[src/rtl/matc_row_reorder_if.sv]
// ---------------------------------------------------------------------------
// matc_row_reorder_if
// Stream bundle between the systolic matmul result path, the row reorder
// stage and its downstream consumer.
//
// Signals:
//   in_valid       result block present (from accumulator-done)
//   in_ready       reorder stage can take a block
//   in_data        one BLOCK_SIZE x BLOCK_SIZE block, element (r,c) at
//                  [(r*BLOCK_SIZE+c)*WIDTH +: WIDTH]
//   out_valid      out_data carries a valid row slice
//   out_ready      consumer accepts the current slice
//   out_data       one block-row slice, element c at [c*WIDTH +: WIDTH]
//   out_row_last   slice is the last one of a C row
//   out_frame_last slice is the last one of matrix C
//
// Modports:
//   slave  - the reorder stage itself
//   master - the environment around it (producer + consumer)
// ---------------------------------------------------------------------------
interface matc_row_reorder_if #(
    parameter int WIDTH      = 16,
    parameter int BLOCK_SIZE = 2,
    parameter int CHUNK_SIZE = 4
);
    logic                          in_valid;
    logic                          in_ready;
    logic [WIDTH*CHUNK_SIZE-1:0]   in_data;
    logic                          out_valid;
    logic                          out_ready;
    logic [WIDTH*BLOCK_SIZE-1:0]   out_data;
    logic                          out_row_last;
    logic                          out_frame_last;

    modport slave (
        input  in_valid, in_data, out_ready,
        output in_ready, out_valid, out_data, out_row_last, out_frame_last
    );

    modport master (
        output in_valid, in_data, out_ready,
        input  in_ready, out_valid, out_data, out_row_last, out_frame_last
    );
endinterface

[src/rtl/matc_row_reorder.sv]
// ---------------------------------------------------------------------------
// matc_row_reorder
// Output reorder stage behind the systolic matmul. Whole result blocks of C
// arrive one per beat and are collected into a ping-pong buffer that holds
// one block-row of C per bank. A full bank is re-emitted as row-major slices
// (row r of every block in the block-row, then row r+1, ...) so downstream
// logic sees complete C rows in order.
//
// Ports:
//   clk      single clock
//   rst_n    asynchronous active-low reset
//   i_flush  synchronous abort, clears pointers and flags, beats ignored
//   bus      matc_row_reorder_if.slave (input block stream, output slices)
//   o_done   one-cycle pulse after the out_frame_last beat is accepted
//
// Optional build macro MATC_REORDER_STATS_EN adds:
//   o_ovf_sticky  set once any block is dropped (in_valid while !in_ready)
//   o_drop_cnt    saturating count of dropped blocks
// ---------------------------------------------------------------------------
module matc_row_reorder #(
    parameter int WIDTH             = 16,
    parameter int BLOCK_SIZE        = 2,
    parameter int CHUNK_SIZE        = 4,
    parameter int W_OUTER_DIMENSION = 6,
    parameter int I_OUTER_DIMENSION = 6,
    parameter int COL_SIZE_MAT_C    = W_OUTER_DIMENSION / BLOCK_SIZE,
    parameter int ROW_SIZE_MAT_C    = I_OUTER_DIMENSION / BLOCK_SIZE
) (
    input  logic                    clk,
    input  logic                    rst_n,
    input  logic                    i_flush,
    matc_row_reorder_if.slave       bus,
    output logic                    o_done
`ifdef MATC_REORDER_STATS_EN
   ,output logic                    o_ovf_sticky,
    output logic [15:0]             o_drop_cnt
`endif
);

    localparam int BLK_W   = (COL_SIZE_MAT_C > 1) ? $clog2(COL_SIZE_MAT_C) : 1;
    localparam int ROW_W   = (BLOCK_SIZE > 1) ? $clog2(BLOCK_SIZE) : 1;
    localparam int BROW_W  = (ROW_SIZE_MAT_C > 1) ? $clog2(ROW_SIZE_MAT_C) : 1;
    localparam int WORD_W  = WIDTH * CHUNK_SIZE;
    localparam int SLICE_W = WIDTH * BLOCK_SIZE;

    localparam logic [BLK_W-1:0]  LAST_BLK  = BLK_W'(COL_SIZE_MAT_C - 1);
    localparam logic [ROW_W-1:0]  LAST_ROW  = ROW_W'(BLOCK_SIZE - 1);
    localparam logic [BROW_W-1:0] LAST_BROW = BROW_W'(ROW_SIZE_MAT_C - 1);

    typedef enum logic {
        S_IDLE,
        S_STREAM
    } state_t;

    logic [WORD_W-1:0] r_buf [0:1][0:COL_SIZE_MAT_C-1];

    logic              r_wr_bank;
    logic [BLK_W-1:0]  r_wr_blk;
    logic [1:0]        r_bank_full;

    state_t            r_state;
    state_t            w_state_nxt;
    logic              r_rd_bank;
    logic [ROW_W-1:0]  r_rd_row;
    logic [BLK_W-1:0]  r_rd_blk;
    logic [BROW_W-1:0] r_blkrow_cnt;
    logic              r_done;

    logic              w_in_ready;
    logic              w_wr_fire;
    logic              w_wr_last;
    logic              w_out_valid;
    logic              w_rd_fire;
    logic              w_rd_bank_last;
    logic              w_rd_free;
    logic              w_frame_last;
    logic [1:0]        w_full_nxt;
    logic              w_rd_bank_nxt;
    logic [WORD_W-1:0] w_rd_word;

    assign w_in_ready     = !r_bank_full[r_wr_bank];
    assign w_wr_fire      = bus.in_valid && w_in_ready && !i_flush;
    assign w_wr_last      = (r_wr_blk == LAST_BLK);

    assign w_out_valid    = (r_state == S_STREAM);
    assign w_rd_fire      = w_out_valid && bus.out_ready && !i_flush;
    assign w_rd_bank_last = (r_rd_row == LAST_ROW) && (r_rd_blk == LAST_BLK);
    assign w_rd_free      = w_rd_fire && w_rd_bank_last;
    assign w_frame_last   = w_rd_bank_last && (r_blkrow_cnt == LAST_BROW);

    // Bank-full flags as they will be after this edge. Completing a write
    // and freeing a read bank in the same cycle always touch different banks,
    // because the write bank was not full (in_ready high) while the read bank
    // was.
    always_comb begin
        w_full_nxt    = r_bank_full;
        w_rd_bank_nxt = r_rd_bank;
        if (w_wr_fire && w_wr_last) begin
            w_full_nxt[r_wr_bank] = 1'b1;
        end
        if (w_rd_free) begin
            w_full_nxt[r_rd_bank] = 1'b0;
            w_rd_bank_nxt         = ~r_rd_bank;
        end
    end

    // Looking at next-cycle flags lets out_valid rise on the cycle right
    // after the bank-completing write, and lets the reader move straight onto
    // the other bank without a bubble when it is already full.
    always_comb begin
        w_state_nxt = r_state;
        if (i_flush) begin
            w_state_nxt = S_IDLE;
        end else begin
            case (r_state)
                S_IDLE: begin
                    if (w_full_nxt[w_rd_bank_nxt]) begin
                        w_state_nxt = S_STREAM;
                    end
                end
                S_STREAM: begin
                    if (w_rd_free) begin
                        w_state_nxt = w_full_nxt[w_rd_bank_nxt] ? S_STREAM : S_IDLE;
                    end
                end
                default: w_state_nxt = S_IDLE;
            endcase
        end
    end

    always_ff @(posedge clk or negedge rst_n) begin
        if (!rst_n) begin
            r_state <= S_IDLE;
        end else begin
            r_state <= w_state_nxt;
        end
    end

    always_ff @(posedge clk or negedge rst_n) begin
        if (!rst_n) begin
            r_wr_bank   <= 1'b0;
            r_wr_blk    <= '0;
            r_bank_full <= 2'b00;
        end else if (i_flush) begin
            r_wr_bank   <= 1'b0;
            r_wr_blk    <= '0;
            r_bank_full <= 2'b00;
        end else begin
            r_bank_full <= w_full_nxt;
            if (w_wr_fire) begin
                if (w_wr_last) begin
                    r_wr_blk  <= '0;
                    r_wr_bank <= ~r_wr_bank;
                end else begin
                    r_wr_blk  <= r_wr_blk + 1'b1;
                end
            end
        end
    end

    // Buffer storage needs no reset; a bank is only read once its full flag
    // says every slot was written since the last reset/flush.
    always_ff @(posedge clk) begin
        if (w_wr_fire) begin
            r_buf[r_wr_bank][r_wr_blk] <= bus.in_data;
        end
    end

    always_ff @(posedge clk or negedge rst_n) begin
        if (!rst_n) begin
            r_rd_bank    <= 1'b0;
            r_rd_row     <= '0;
            r_rd_blk     <= '0;
            r_blkrow_cnt <= '0;
            r_done       <= 1'b0;
        end else if (i_flush) begin
            r_rd_bank    <= 1'b0;
            r_rd_row     <= '0;
            r_rd_blk     <= '0;
            r_blkrow_cnt <= '0;
            r_done       <= 1'b0;
        end else begin
            r_done <= w_rd_fire && w_frame_last;
            if (w_rd_fire) begin
                if (r_rd_blk == LAST_BLK) begin
                    r_rd_blk <= '0;
                    if (r_rd_row == LAST_ROW) begin
                        r_rd_row  <= '0;
                        r_rd_bank <= ~r_rd_bank;
                        if (r_blkrow_cnt == LAST_BROW) begin
                            r_blkrow_cnt <= '0;
                        end else begin
                            r_blkrow_cnt <= r_blkrow_cnt + 1'b1;
                        end
                    end else begin
                        r_rd_row <= r_rd_row + 1'b1;
                    end
                end else begin
                    r_rd_blk <= r_rd_blk + 1'b1;
                end
            end
        end
    end

    // Slice r of the current block: the r-th group of BLOCK_SIZE elements.
    assign w_rd_word = r_buf[r_rd_bank][r_rd_blk];

    assign bus.in_ready       = w_in_ready;
    assign bus.out_valid      = w_out_valid;
    assign bus.out_data       = w_rd_word[int'(r_rd_row) * SLICE_W +: SLICE_W];
    assign bus.out_row_last   = w_out_valid && (r_rd_blk == LAST_BLK);
    assign bus.out_frame_last = w_out_valid && w_frame_last;
    assign o_done             = r_done;

`ifdef MATC_REORDER_STATS_EN
    logic        w_drop;
    logic        r_ovf_sticky;
    logic [15:0] r_drop_cnt;

    assign w_drop = bus.in_valid && !w_in_ready && !i_flush;

    always_ff @(posedge clk or negedge rst_n) begin
        if (!rst_n) begin
            r_ovf_sticky <= 1'b0;
            r_drop_cnt   <= '0;
        end else if (i_flush) begin
            r_ovf_sticky <= 1'b0;
            r_drop_cnt   <= '0;
        end else if (w_drop) begin
            r_ovf_sticky <= 1'b1;
            if (r_drop_cnt != 16'hFFFF) begin
                r_drop_cnt <= r_drop_cnt + 16'd1;
            end
        end
    end

    assign o_ovf_sticky = r_ovf_sticky;
    assign o_drop_cnt   = r_drop_cnt;
`endif

endmodule

[src/flat_wrapper.sv]
// flat-port wrapper written by rule: the top's interface ports become plain ports
module matc_row_reorder_flat 
#(
    parameter int WIDTH             = 16,
    parameter int BLOCK_SIZE        = 2,
    parameter int CHUNK_SIZE        = 4,
    parameter int W_OUTER_DIMENSION = 6,
    parameter int I_OUTER_DIMENSION = 6,
    parameter int COL_SIZE_MAT_C    = W_OUTER_DIMENSION / BLOCK_SIZE,
    parameter int ROW_SIZE_MAT_C    = I_OUTER_DIMENSION / BLOCK_SIZE
)
  (clk, rst_n, i_flush, o_done, bus_in_valid, bus_in_data, bus_out_ready, bus_in_ready, bus_out_valid, bus_out_data, bus_out_row_last, bus_out_frame_last);
  matc_row_reorder_if #(.WIDTH(WIDTH), .BLOCK_SIZE(BLOCK_SIZE), .CHUNK_SIZE(CHUNK_SIZE)) bus_i ();
  input  logic clk;
  input  logic rst_n;
  input  logic i_flush;
  output logic o_done;
  input wire logic [$bits(bus_i.in_valid)-1:0] bus_in_valid;
  input wire logic [$bits(bus_i.in_data)-1:0] bus_in_data;
  input wire logic [$bits(bus_i.out_ready)-1:0] bus_out_ready;
  output wire logic [$bits(bus_i.in_ready)-1:0] bus_in_ready;
  output wire logic [$bits(bus_i.out_valid)-1:0] bus_out_valid;
  output wire logic [$bits(bus_i.out_data)-1:0] bus_out_data;
  output wire logic [$bits(bus_i.out_row_last)-1:0] bus_out_row_last;
  output wire logic [$bits(bus_i.out_frame_last)-1:0] bus_out_frame_last;
  assign bus_i.in_valid = bus_in_valid;
  assign bus_i.in_data = bus_in_data;
  assign bus_i.out_ready = bus_out_ready;
  assign bus_in_ready = bus_i.in_ready;
  assign bus_out_valid = bus_i.out_valid;
  assign bus_out_data = bus_i.out_data;
  assign bus_out_row_last = bus_i.out_row_last;
  assign bus_out_frame_last = bus_i.out_frame_last;
  matc_row_reorder #(.WIDTH(WIDTH), .BLOCK_SIZE(BLOCK_SIZE), .CHUNK_SIZE(CHUNK_SIZE), .W_OUTER_DIMENSION(W_OUTER_DIMENSION), .I_OUTER_DIMENSION(I_OUTER_DIMENSION), .COL_SIZE_MAT_C(COL_SIZE_MAT_C), .ROW_SIZE_MAT_C(ROW_SIZE_MAT_C)) u_core (.clk(clk), .rst_n(rst_n), .i_flush(i_flush), .bus(bus_i), .o_done(o_done));
endmodule
[config.mk]
export PLATFORM = ihp-sg13g2
export DESIGN_NAME = matc_row_reorder_flat
export DESIGN_NICKNAME = d
export VERILOG_FILES = /design/src/rtl/matc_row_reorder_if.sv /design/src/rtl/matc_row_reorder.sv /design/src/flat_wrapper.sv
export SDC_FILE = /design/constraint.sdc
export NUM_CORES = 1
export LEC_CHECK = 0
export BUFFER_PORTS_ARGS = -buffer_cell sg13g2_buf_2
export CAP_MARGIN = 10
export CORE_ASPECT_RATIO = 1.25
export CORE_MARGIN = 24
export CORE_UTILIZATION = 60
export DETAILED_ROUTE_END_ITERATION = 8
export PLACE_DENSITY_LB_ADDON = 0.25
export SYNTH_ARGS = -nofsm -noshare
export SYNTH_HDL_FRONTEND = slang
export SYNTH_SLANG_ARGS = --single-unit
[constraint.sdc]
create_clock -name clk -period 1.5 [get_ports clk]
set_input_delay 0.3 -clock clk [delete_from_list [all_inputs] [get_ports clk]]
set_output_delay 0.3 -clock clk [all_outputs]
set_load 0.02 [all_outputs]
; ---- After elaboration in Yosys (flattened, before gate mapping)
; Memory sizes are Yosys's and may differ from the RTL's.
; Cells that the tools add are included.
[word_totals]
wordCells = 104
mem_bits_rw = 384
memories = 1
mem_bits_ro = 0
regBits = 13
out_inout_bits = 37
latchBits = 0
in_bits = 69
[memory_table]
columns = memory, words, width, rd, rd_clocked_by_memory_dff, write_ports, line_no
row1 = u_core.r_buf, 2, 192, 1, 0, 1, matc_row_reorder.sv:55  ; logic [WORD_W-1:0] r_buf [0:1][0:COL_SIZE_MAT_C-1];
[classes]
shifts = 1
mux = 46
eq_ne = 3
reduce_logical = 24
n_mul = 0
n_bitwise = 8
order_cmp = 8
addsub = 4
div = 0
[ops]
columns = cell, count
row1 = 192-bit two-way mux, 1
row2 = 64-bit two-way mux, 3
row3 = 64-bit binary-select mux with 2-bit select, 1
row4 = 64-bit demux with 2-bit select, 1
row5 = 64-bit by 7-bit variable part select with 32-bit output, 1
row6 = 2-bit two-way mux, 14
row7 = 1-bit two-way mux, 23
row8 = 1-bit logical AND, 14
row9 = 2-bit nonzero test, 5
row10 = 2-bit by 1-bit adder with 2-bit output (second input constant), 3
row11 = 2-bit == test (second input constant), 3
row12 = 3-bit >= comparator (second input constant), 2
row13 = 1-bit by 2-bit < comparator with 1-bit output (second input constant), 3
row14 = 2-bit inverter with 3-bit output, 2
row15 = 2-bit AND reduction, 2
row16 = 3-bit by 1-bit < comparator with 1-bit output (second input constant), 1
row17 = 1-bit inverter, 3
row18 = 3-bit AND reduction, 1
row19 = 2-bit bitwise AND, 1
row20 = 1-bit demux with 1-bit select, 2
row21 = 1-bit >= comparator (second input constant), 2
row22 = 1-bit logical NOT, 2
row23 = 2-bit inverter, 1
row24 = 2-bit bitwise OR, 1
row25 = 2 further kinds, 2

; ---- Longest topological paths before layout
; Gate-level depths: netlist of run 1.
[depth]
word_depth = 15
depth_mapped = 8
mapped_depth_nobuf = 5

; ---- Worst setup path after synthesis of run 1
; No wires, ideal clock.
[synth_path]
kind = register to output
start = register u_core.r_rd_bank
end = output port bus_out_data[4]
stages_incl_launch_ff = 6
slack_ps = 88
path_buffers = 2
required_ps = 1200
arrival_time_ps = 1112
cell_sequence = dfrbpq_1 -> buf_2 -> buf_1 -> mux4_1 -> a21oi_1 -> o21ai_1
[synth_between]
elab_chain_len = 5
[synth_rtl]
columns = item, line_no
row1 = "start, declared", matc_row_reorder.sv:63  ; logic r_rd_bank;
row2 = "start signal, assigned", matc_row_reorder.sv:189  ; r_rd_bank <= ~r_rd_bank;
row3 = memory read 2 x 192 bit, n/a
row4 = 64-bit binary-select mux with 2-bit select, matc_row_reorder.sv:206  ; assign w_rd_word = r_buf[r_rd_bank][r_rd_blk];
row5 = 64-bit two-way mux (implied by the code) (2 in series), matc_row_reorder.sv:206
row6 = 64-bit by 7-bit variable part select with 32-bit output, matc_row_reorder.sv:210  ; assign bus.out_data = w_rd_word[int'(r_rd_row) * SLICE_W +: SLICE_W];
row7 = "end, declared", flat_wrapper.sv:23  ; output wire logic [$bits(bus_i.out_data)-1:0] bus_out_data;
; Every way passes these cells. The select of a mux whose other input is x is not followed.

; ---- Worst setup path after layout of run 1
[layout_path]
start = register u_core.r_rd_bank
end = output port bus_out_data[14]
; The elaborated chain is that of the path after synthesis.

==> flow_summary.json, run 1 <==
{
  "grt_pass1_wl_um": 86000,
  "dr.pass1.iters": 4,
  "synthFlopType": "dfrbpq_1",
  "worstPathRequired_ns": 1.20,
  "hold_viol": 0,
  "synth_seq_area_share_pct": 58.0,
  "crit_buf_inv": 6,
  "crit_path_frequent_cell": "buf_16",
  "yosys_register_bits": 397,
  "slew_viol_final": 0,
  "ant_nets": 0,
  "r2r-start": "u_core.r_wr_bank",
  "comb_power_share_pct": 9.3,
  "dp_hpwl_um": 41200,
  "layout-drive-gt1-share_pct": 19.6,
  "slowest_stage": "mux4_1",
  "place_congestion": 0.502,
  "grt_pass1_vias": 11745,
  "diodes": 0,
  "cap_violations": 0,
  "start_kind": "register",
  "path_max_fanout": 7,
  "h-tree-depth": 3,
  "p_int_w": 0.0242,
  "wl_per_cell_um": 31.0,
  "nWellTaps": 0,
  "finalClockSkew_ns": 0.00828,
  "power_frac_clock_pct": 30.9,
  "synth_cell_type_count": 29,
  "r2r_slack_ns": 0.11,
  "initial_core_util_pct": 60.9,
  "root_buffer": "buf_8",
  "hold_start": "i_flush",
  "synth_warnings": 1,
  "setup_viol": 33,
  "io_pins": 106,
  "nets": 1867,
  "ir_worst_vdd_uv": 8270,
  "period_minus_slack_ns": 1.71,
  "max_freq_mhz": 584,
  "run_status": "finished with violations",
  "power.leakage_nw": 1220,
  "area_growth_pct": 23.6,
  "critPathArrivalTime_ns": 1.41,
  "multi_input_area_um2": 12500,
  "worst_slack_ns": -0.212,
  "clkTransAtPathRegs_ns": 0.03,
  "finalCoreUtilization_pct": 75.2,
  "hold_depth": 2,
  "die_x_um": 259,
  "clock-sinks": 397,
  "synthCells": 1221,
  "ctsHoldBuffers": 0,
  "max_slew.worst_pin.slew_ns": 0.308,
  "die_height_um": 312,
  "hold_path_class": "in -> reg",
  "grt_max_degree": 9,
  "post-place-ws_ns": -0.000423,
  "cts_buffers": 59,
  "grt_overflow": 0,
  "critPathTopFamily": "buffers and inverters",
  "drt-total-wl_um": 56000,
  "setup_tns_ns": -4.70,
  "groute.usage.overall_pct": 8.97,
  "r2r-end": "u_core.r_buf[0][126]",
  "dieArea_um2": 81000,
  "portBuffers": 105,
  "drc": 0,
  "violations": "negative setup slack",
  "switchingPower_w": 0.00462,
  "rsz0062_at_grt": "true",
  "maxSlewHeadroom_pct": 87.7,
  "cp_cell_sequence": "buf_16 -> buf_16 -> buf_16 -> buf_16 -> buf_1 -> mux4_1 -> nand2_1 -> o21ai_1 -> buf_2",
  "p_seq_share_pct": 59.8,
  "seq_area_um2": 19500,
  "path_class": "reg -> out",
  "synthesis.area_um2": 33500,
  "clk-insertion-delay-late_ns": 0.34,
  "detail_route.vias_per_cell": 5.79,
  "n_fill_cell": 2008,
  "drt_iter0_drc": 374,
  "whs_endpoint": "u_core.r_wr_blk[0]",
  "cts_tree": "built",
  "antenna_found_initial": 0,
  "powerDensity_nw_per_um2": 695,
  "clockBufferDepth": 3,
  "slowest_delay_ns": 0.24,
  "syn_area_per_cell_um2": 27.5,
  "drv_fanout": 0,
  "rr_worst_depth": 8,
  "switching_share_pct": 16.1,
  "post-route-period-util_pct": 114,
  "std_cell_rows": 69,
  "core_um2": 55100,
  "vias": 10444,
  "cp-end-kind": "primary output"
}
power by group through the flow:
stage / registers, W / logic [W] / clock network, W
floorplan: 0.0171 / 0.00208 / 0
global placement: 0.0173 / 0.00248 / 0
detailed placement: 0.0173 / 0.00254 / 0
CTS: 0.0172 / 0.00264 / 0.00896
global route: 0.0173 / 0.00292 / 0.00931
finish: 0.0172 / 0.00268 / 0.00891
sequential cells by signal (all words and copies together) (netlist names):
signal and count:
u_core.r_blkrow_cnt 2, u_core.bus.out_valid 1, u_core.o_done 1, u_core.r_buf 384
u_core.r_rd_blk 2, u_core.r_wr_blk 2, u_core.r_bank_full 2, u_core.r_rd_row 1
u_core.r_wr_bank 1, u_core.r_rd_bank 1
cell usage in the layout (no fill, tap or decap), types with 8 or more instances in the layout:
cell,synthesis,layout
tiehi,1,384
a21oi_2,1,23
dfrbpq_1,397,394
nor2_1,13,12
mux2_1,385,385
a21oi_1,41,19
nor2b_2,1,26
buf_1,91,52
buf_8,21,55
nor3_1,8,8
buf_4,3,23
buf_16,6,73
nand2_1,37,36
nor2b_1,35,10
o21ai_1,32,32
mux4_1,96,96
buf_2,28,145
cell usage after synthesis (2+ instances only):
cell type / n / area share, %
mux4_1: 96 / 11
nor2_1: 13 / 0.28
nand3b_1: 2 / 0.076
inv_1: 7 / 0.11
buf_2: 28 / 0.76
a21oi_1: 41 / 1.1
and2_1: 2 / 0.054
nor3_1: 8 / 0.22
nor2b_1: 35 / 0.95
nand2_1: 37 / 0.80
nand4_1: 3 / 0.097
xnor2_1: 3 / 0.13
nor3_2: 2 / 0.097
buf_16: 6 / 0.81
buf_1: 91 / 2.0
o21ai_1: 32 / 0.87
mux2_1: 385 / 21
buf_8: 21 / 1.5
dfrbpq_1: 397 / 58
buf_4: 3 / 0.13
timing repair:
item / CTS / global route
setup buffers: 18 / 7
hold endpoints to repair: 0 / 0
endpoints found under the setup margin: 46 / 35
gates resized for setup: 75 / 45
pin swaps: 6 / 8
stage by stage:
stage / power, W / hold slack (ns) / std cells / cell area [µm²]
floorplan: 0.0192 / 0.278 / 1604 / 36300
global route: 0.0296 / 0.119 / 1803 / 41400
CTS: 0.0288 / 0.107 / 1796 / 41100
detailed placement: 0.0199 / 0.307 / 1712 / 37500
global placement: 0.0198 / 0.290 / 1712 / 37500
finish: 0.0288 / 0.134 / 1803 / 41400
cell type report:
| cell class | instances | share of cell area [%] |
|---|---|---|
| sequential | 397 | 46.9 |
| multi-input combinational | 667 | 30.2 |
| timing repair buffer | 282 | 9.31 |
| tie | 384 | 6.73 |
| clock buffer | 66 | 6.70 |
| inverter | 7 | 0.0920 |
worst max path at each step:
| stage | from | cells past startpoint | endpoint | slack (ns) |
|---|---|---|---|---|
| 2_1_floorplan | u_core.r_rd_bank | 5 | bus_out_data[4] | 0.09 |
| 3_3_place_gp | bus_in_valid | 6 | u_core.r_buf[1][114] | 0.04 |
| 3_5_place_dp | bus_in_valid | 6 | u_core.r_buf[1][82] | -0.0004 |
| 4_1_cts | u_core.r_rd_blk[0] | 7 | bus_out_data[1] | -0.23 |
| 5_1_grt | u_core.r_rd_bank | 9 | bus_out_data[14] | -0.31 |
| 6_report | u_core.r_rd_bank | 9 | bus_out_data[14] | -0.21 |
per-layer routing:
layer	global-route usage (%)	vias to the layer above	routed length, µm
Metal1	-	5608	-
Metal2	22.6	4736	31500
Metal3	13.9	100	23600
Metal4	0.254	0	801
Metal5	0	-	0
worst register-to-register path, stage delays in order (launching register included):
cell      delay, ns
dfrbpq_1       0.23
nor2b_2        0.06
a21oi_2        0.07
nand4_1        0.10
buf_2          0.12
nor3_2         0.16
buf_8          0.14
buf_1          0.18
mux2_1         0.20
kinds of logic (layout without fill, tap and decap cells):
logic type,Yosys count,count (layout),share of synthesized area (%)
buffers and inverters,156,355,5.26
and+or+nand+nor,109,109,2.81
other,1,384,0.0216
muxes,481,481,31.7
DFF,397,397,58.0
AOI/OAI and AO/OA,74,74,2.02
xor gates and xnor gates,3,3,0.130
Power figures use the tool's default switching activity.
==> run 2: changes to the inputs <==
--- a/config.mk
+++ b/config.mk
@@ -12,6 +12,7 @@
 export CORE_UTILIZATION = 60
 export DETAILED_ROUTE_END_ITERATION = 8
 export PLACE_DENSITY_LB_ADDON = 0.25
+export REMOVE_ABC_BUFFERS = 1
 export SYNTH_ARGS = -nofsm -noshare
 export SYNTH_HDL_FRONTEND = slang
 export SYNTH_SLANG_ARGS = --single-unit
==> run 2 against run 1 <==
Compared with the run above:
- the run still ends with negative setup slack unresolved
- non-clock buffer count increased by 9
- via count grew 2.2%
- count of clock-buffer cells in the layout unchanged
- die area stayed put
- critical path depth fell by 1
- combinational power is essentially flat
- core utilization rose by 0.59 points
- worst hold slack better by 0.062 ns
- setup slack gained 0.0015 ns
- final cell count up 0.50%
- largest cell class unchanged
- flip-flop and latch count did not move
- global-route usage is 0.21 points higher
==> flow_summary.json, run 2 (same netlist as run 1, synthesis figures left out) <==
{
  "portBuffers": 105,
  "slowest_stage": "dfrbpq_2",
  "grt_overflow": 0,
  "p_int_w": 0.0242,
  "std_cell_rows": 69,
  "crit_path_frequent_cell": "buf_16",
  "groute.usage.overall_pct": 9.18,
  "largest_reg_flops": 384,
  "placed_cell_area_um2": 37600,
  "rsz0062_at_grt": "true",
  "clkTransAtPathRegs_ns": 0.03,
  "violations": "negative setup slack",
  "slew_viol_final": 0,
  "dp_cells": 1707,
  "cp_cell_sequence": "buf_16 -> buf_16 -> buf_16 -> mux4_1 -> nor2b_2 -> a21oi_1 -> o21ai_1 -> buf_2",
  "hold_viol": 0,
  "io_pins": 106,
  "grt_max_degree": 9,
  "drt-total-wl_um": 57800,
  "final_cell_mix": "394 x dfrbpq_1, 385 x mux2_1, 384 x tiehi",
  "grt_pass1_vias": 11964,
  "die_height_um": 312,
  "stdcell_count": 1812,
  "maxSlewHeadroom_pct": 88.4,
  "switchingPower_w": 0.00462,
  "switching_share_pct": 16.0,
  "antenna_found_initial": 0,
  "run_status": "finished with violations",
  "cp-end-kind": "primary output",
  "post-place-ws_ns": -0.0189,
  "detail_route.vias_per_cell": 5.89,
  "rr_worst_depth": 10,
  "grt_pass1_wl_um": 88300,
  "post-route-period-util_pct": 114,
  "max_slew.worst_pin.slew_ns": 0.291,
  "p_total_w": 0.0288,
  "setup_viol": 35,
  "dp_hpwl_um": 41800,
  "nWellTaps": 0,
  "ir_worst_vdd_uv": 20600,
  "diodes": 0,
  "initial_core_util_pct": 60.9,
  "start_kind": "register",
  "drc": 0,
  "drt_iter0_drc": 381,
  "worst_slack_ns": -0.211,
  "slowest_delay_ns": 0.21,
  "n_fill_cell": 1976,
  "period_minus_slack_ns": 1.71,
  "clock-sinks": 397,
  "hold_ws_ns": 0.195,
  "root_buffer": "buf_8",
  "vias": 10671,
  "dr.pass1.iters": 4,
  "finalClockSkew_ns": 0.00902,
  "place_congestion": 0.484,
  "core_um2": 55100,
  "die_x_um": 259,
  "comb_power_share_pct": 9.4,
  "wl_per_cell_um": 31.9,
  "powerDensity_nw_per_um2": 690,
  "max_freq_mhz": 585,
  "ant_nets": 0,
  "power_frac_clock_pct": 30.8,
  "cap_violations": 0,
  "power.leakage_nw": 1210,
  "worstPathRequired_ns": 1.20,
  "r2r-end": "u_core.bus.out_valid",
  "final_common_cell": "dfrbpq_1",
  "final_area_um2": 41800,
  "dieArea_um2": 81000,
  "area_growth_pct": 24.6,
  "p_seq_share_pct": 59.8,
  "layout-drive-gt1-share_pct": 20.0,
  "path_max_fanout": 7,
  "top_register": "u_core.r_buf",
  "critPathArrivalTime_ns": 1.41,
  "path_class": "reg -> out",
  "h-tree-depth": 3,
  "hold_path_class": "in -> async",
  "clk-insertion-delay-late_ns": 0.34,
  "r2r_slack_ns": 0,
  "clockBufferDepth": 3,
  "drv_fanout": 0,
  "cts_tree": "built",
  "r2r-start": "u_core.r_rd_blk[0]",
  "cts_buffers": 59,
  "nets": 1876
}
[run 2: changes by cell type in the layout (fill, tap and decap cells not counted), sizes merged]
cell	delta
buf	+9
[run 2: power by group through the flow]
stage	combinational [W]	sequential [W]	clock, W
after global placement	0.00247	0.0173	0
final	0.00270	0.0172	0.00888
after detailed placement	0.00254	0.0173	0
after CTS	0.00263	0.0172	0.00894
after global routing	0.00293	0.0173	0.00932
after floorplan	0.00200	0.0171	0
[run 2: area by class of cell]
type | instances | area [µm²] | share of cell area, %
clock buffer | 66 | 2780 | 6.65
inverter | 7 | 38.1 | 0.0912
multi-input combinational | 667 | 12600 | 30.1
sequential | 397 | 19500 | 46.6
tie | 384 | 2790 | 6.67
timing repair buffer | 291 | 4140 | 9.91
[run 2: critical path: cells and delay by family, from the launching register on]
kind	cells	cell delay [ns]
buf+inv	4	0.39
flops	1	0.21
mux	1	0.20
compound gates	2	0.16
simple gates	1	0.11
[run 2: layer usage]
metal / track usage [%] / wire length (µm) / vias to the layer above
Metal5: 0 / 0 / -
Metal4: 0.0635 / 409 / 0
Metal3: 14.2 / 24500 / 80
Metal2: 23.4 / 32900 / 4962
Metal1: - / - / 5629
[run 2: what timing repair did]
action,CTS,global route
setup buffers,18,22
hold buffers,0,0
endpoints found under the setup margin,40,116
resized for setup,75,51
pin swaps,0,8
hold endpoints to repair,0,0
[run 2: worst max path at each step]
stage	from	to	slack, ns
after floorplan	u_core.r_rd_bank	bus_out_data[0]	-2.07
after global placement	u_core.r_wr_bank	u_core.r_buf[1][89]	0.03
after detailed placement	u_core.r_wr_bank	u_core.r_buf[1][88]	-0.02
after CTS	u_core.r_rd_blk[0]	bus_out_data[13]	-0.22
after global routing	u_core.r_rd_blk[0]	bus_out_data[13]	-0.30
final	u_core.r_rd_blk[0]	bus_out_data[13]	-0.21
[run 2: metrics by stage]
stage               utilization [%]  setup TNS, ns
floorplan                         -        -510.76
global placement               68.3              0
detailed placement             68.3        -0.0639
CTS                            74.8          -5.89
global route                   75.8          -8.38
finish                         75.8          -4.84
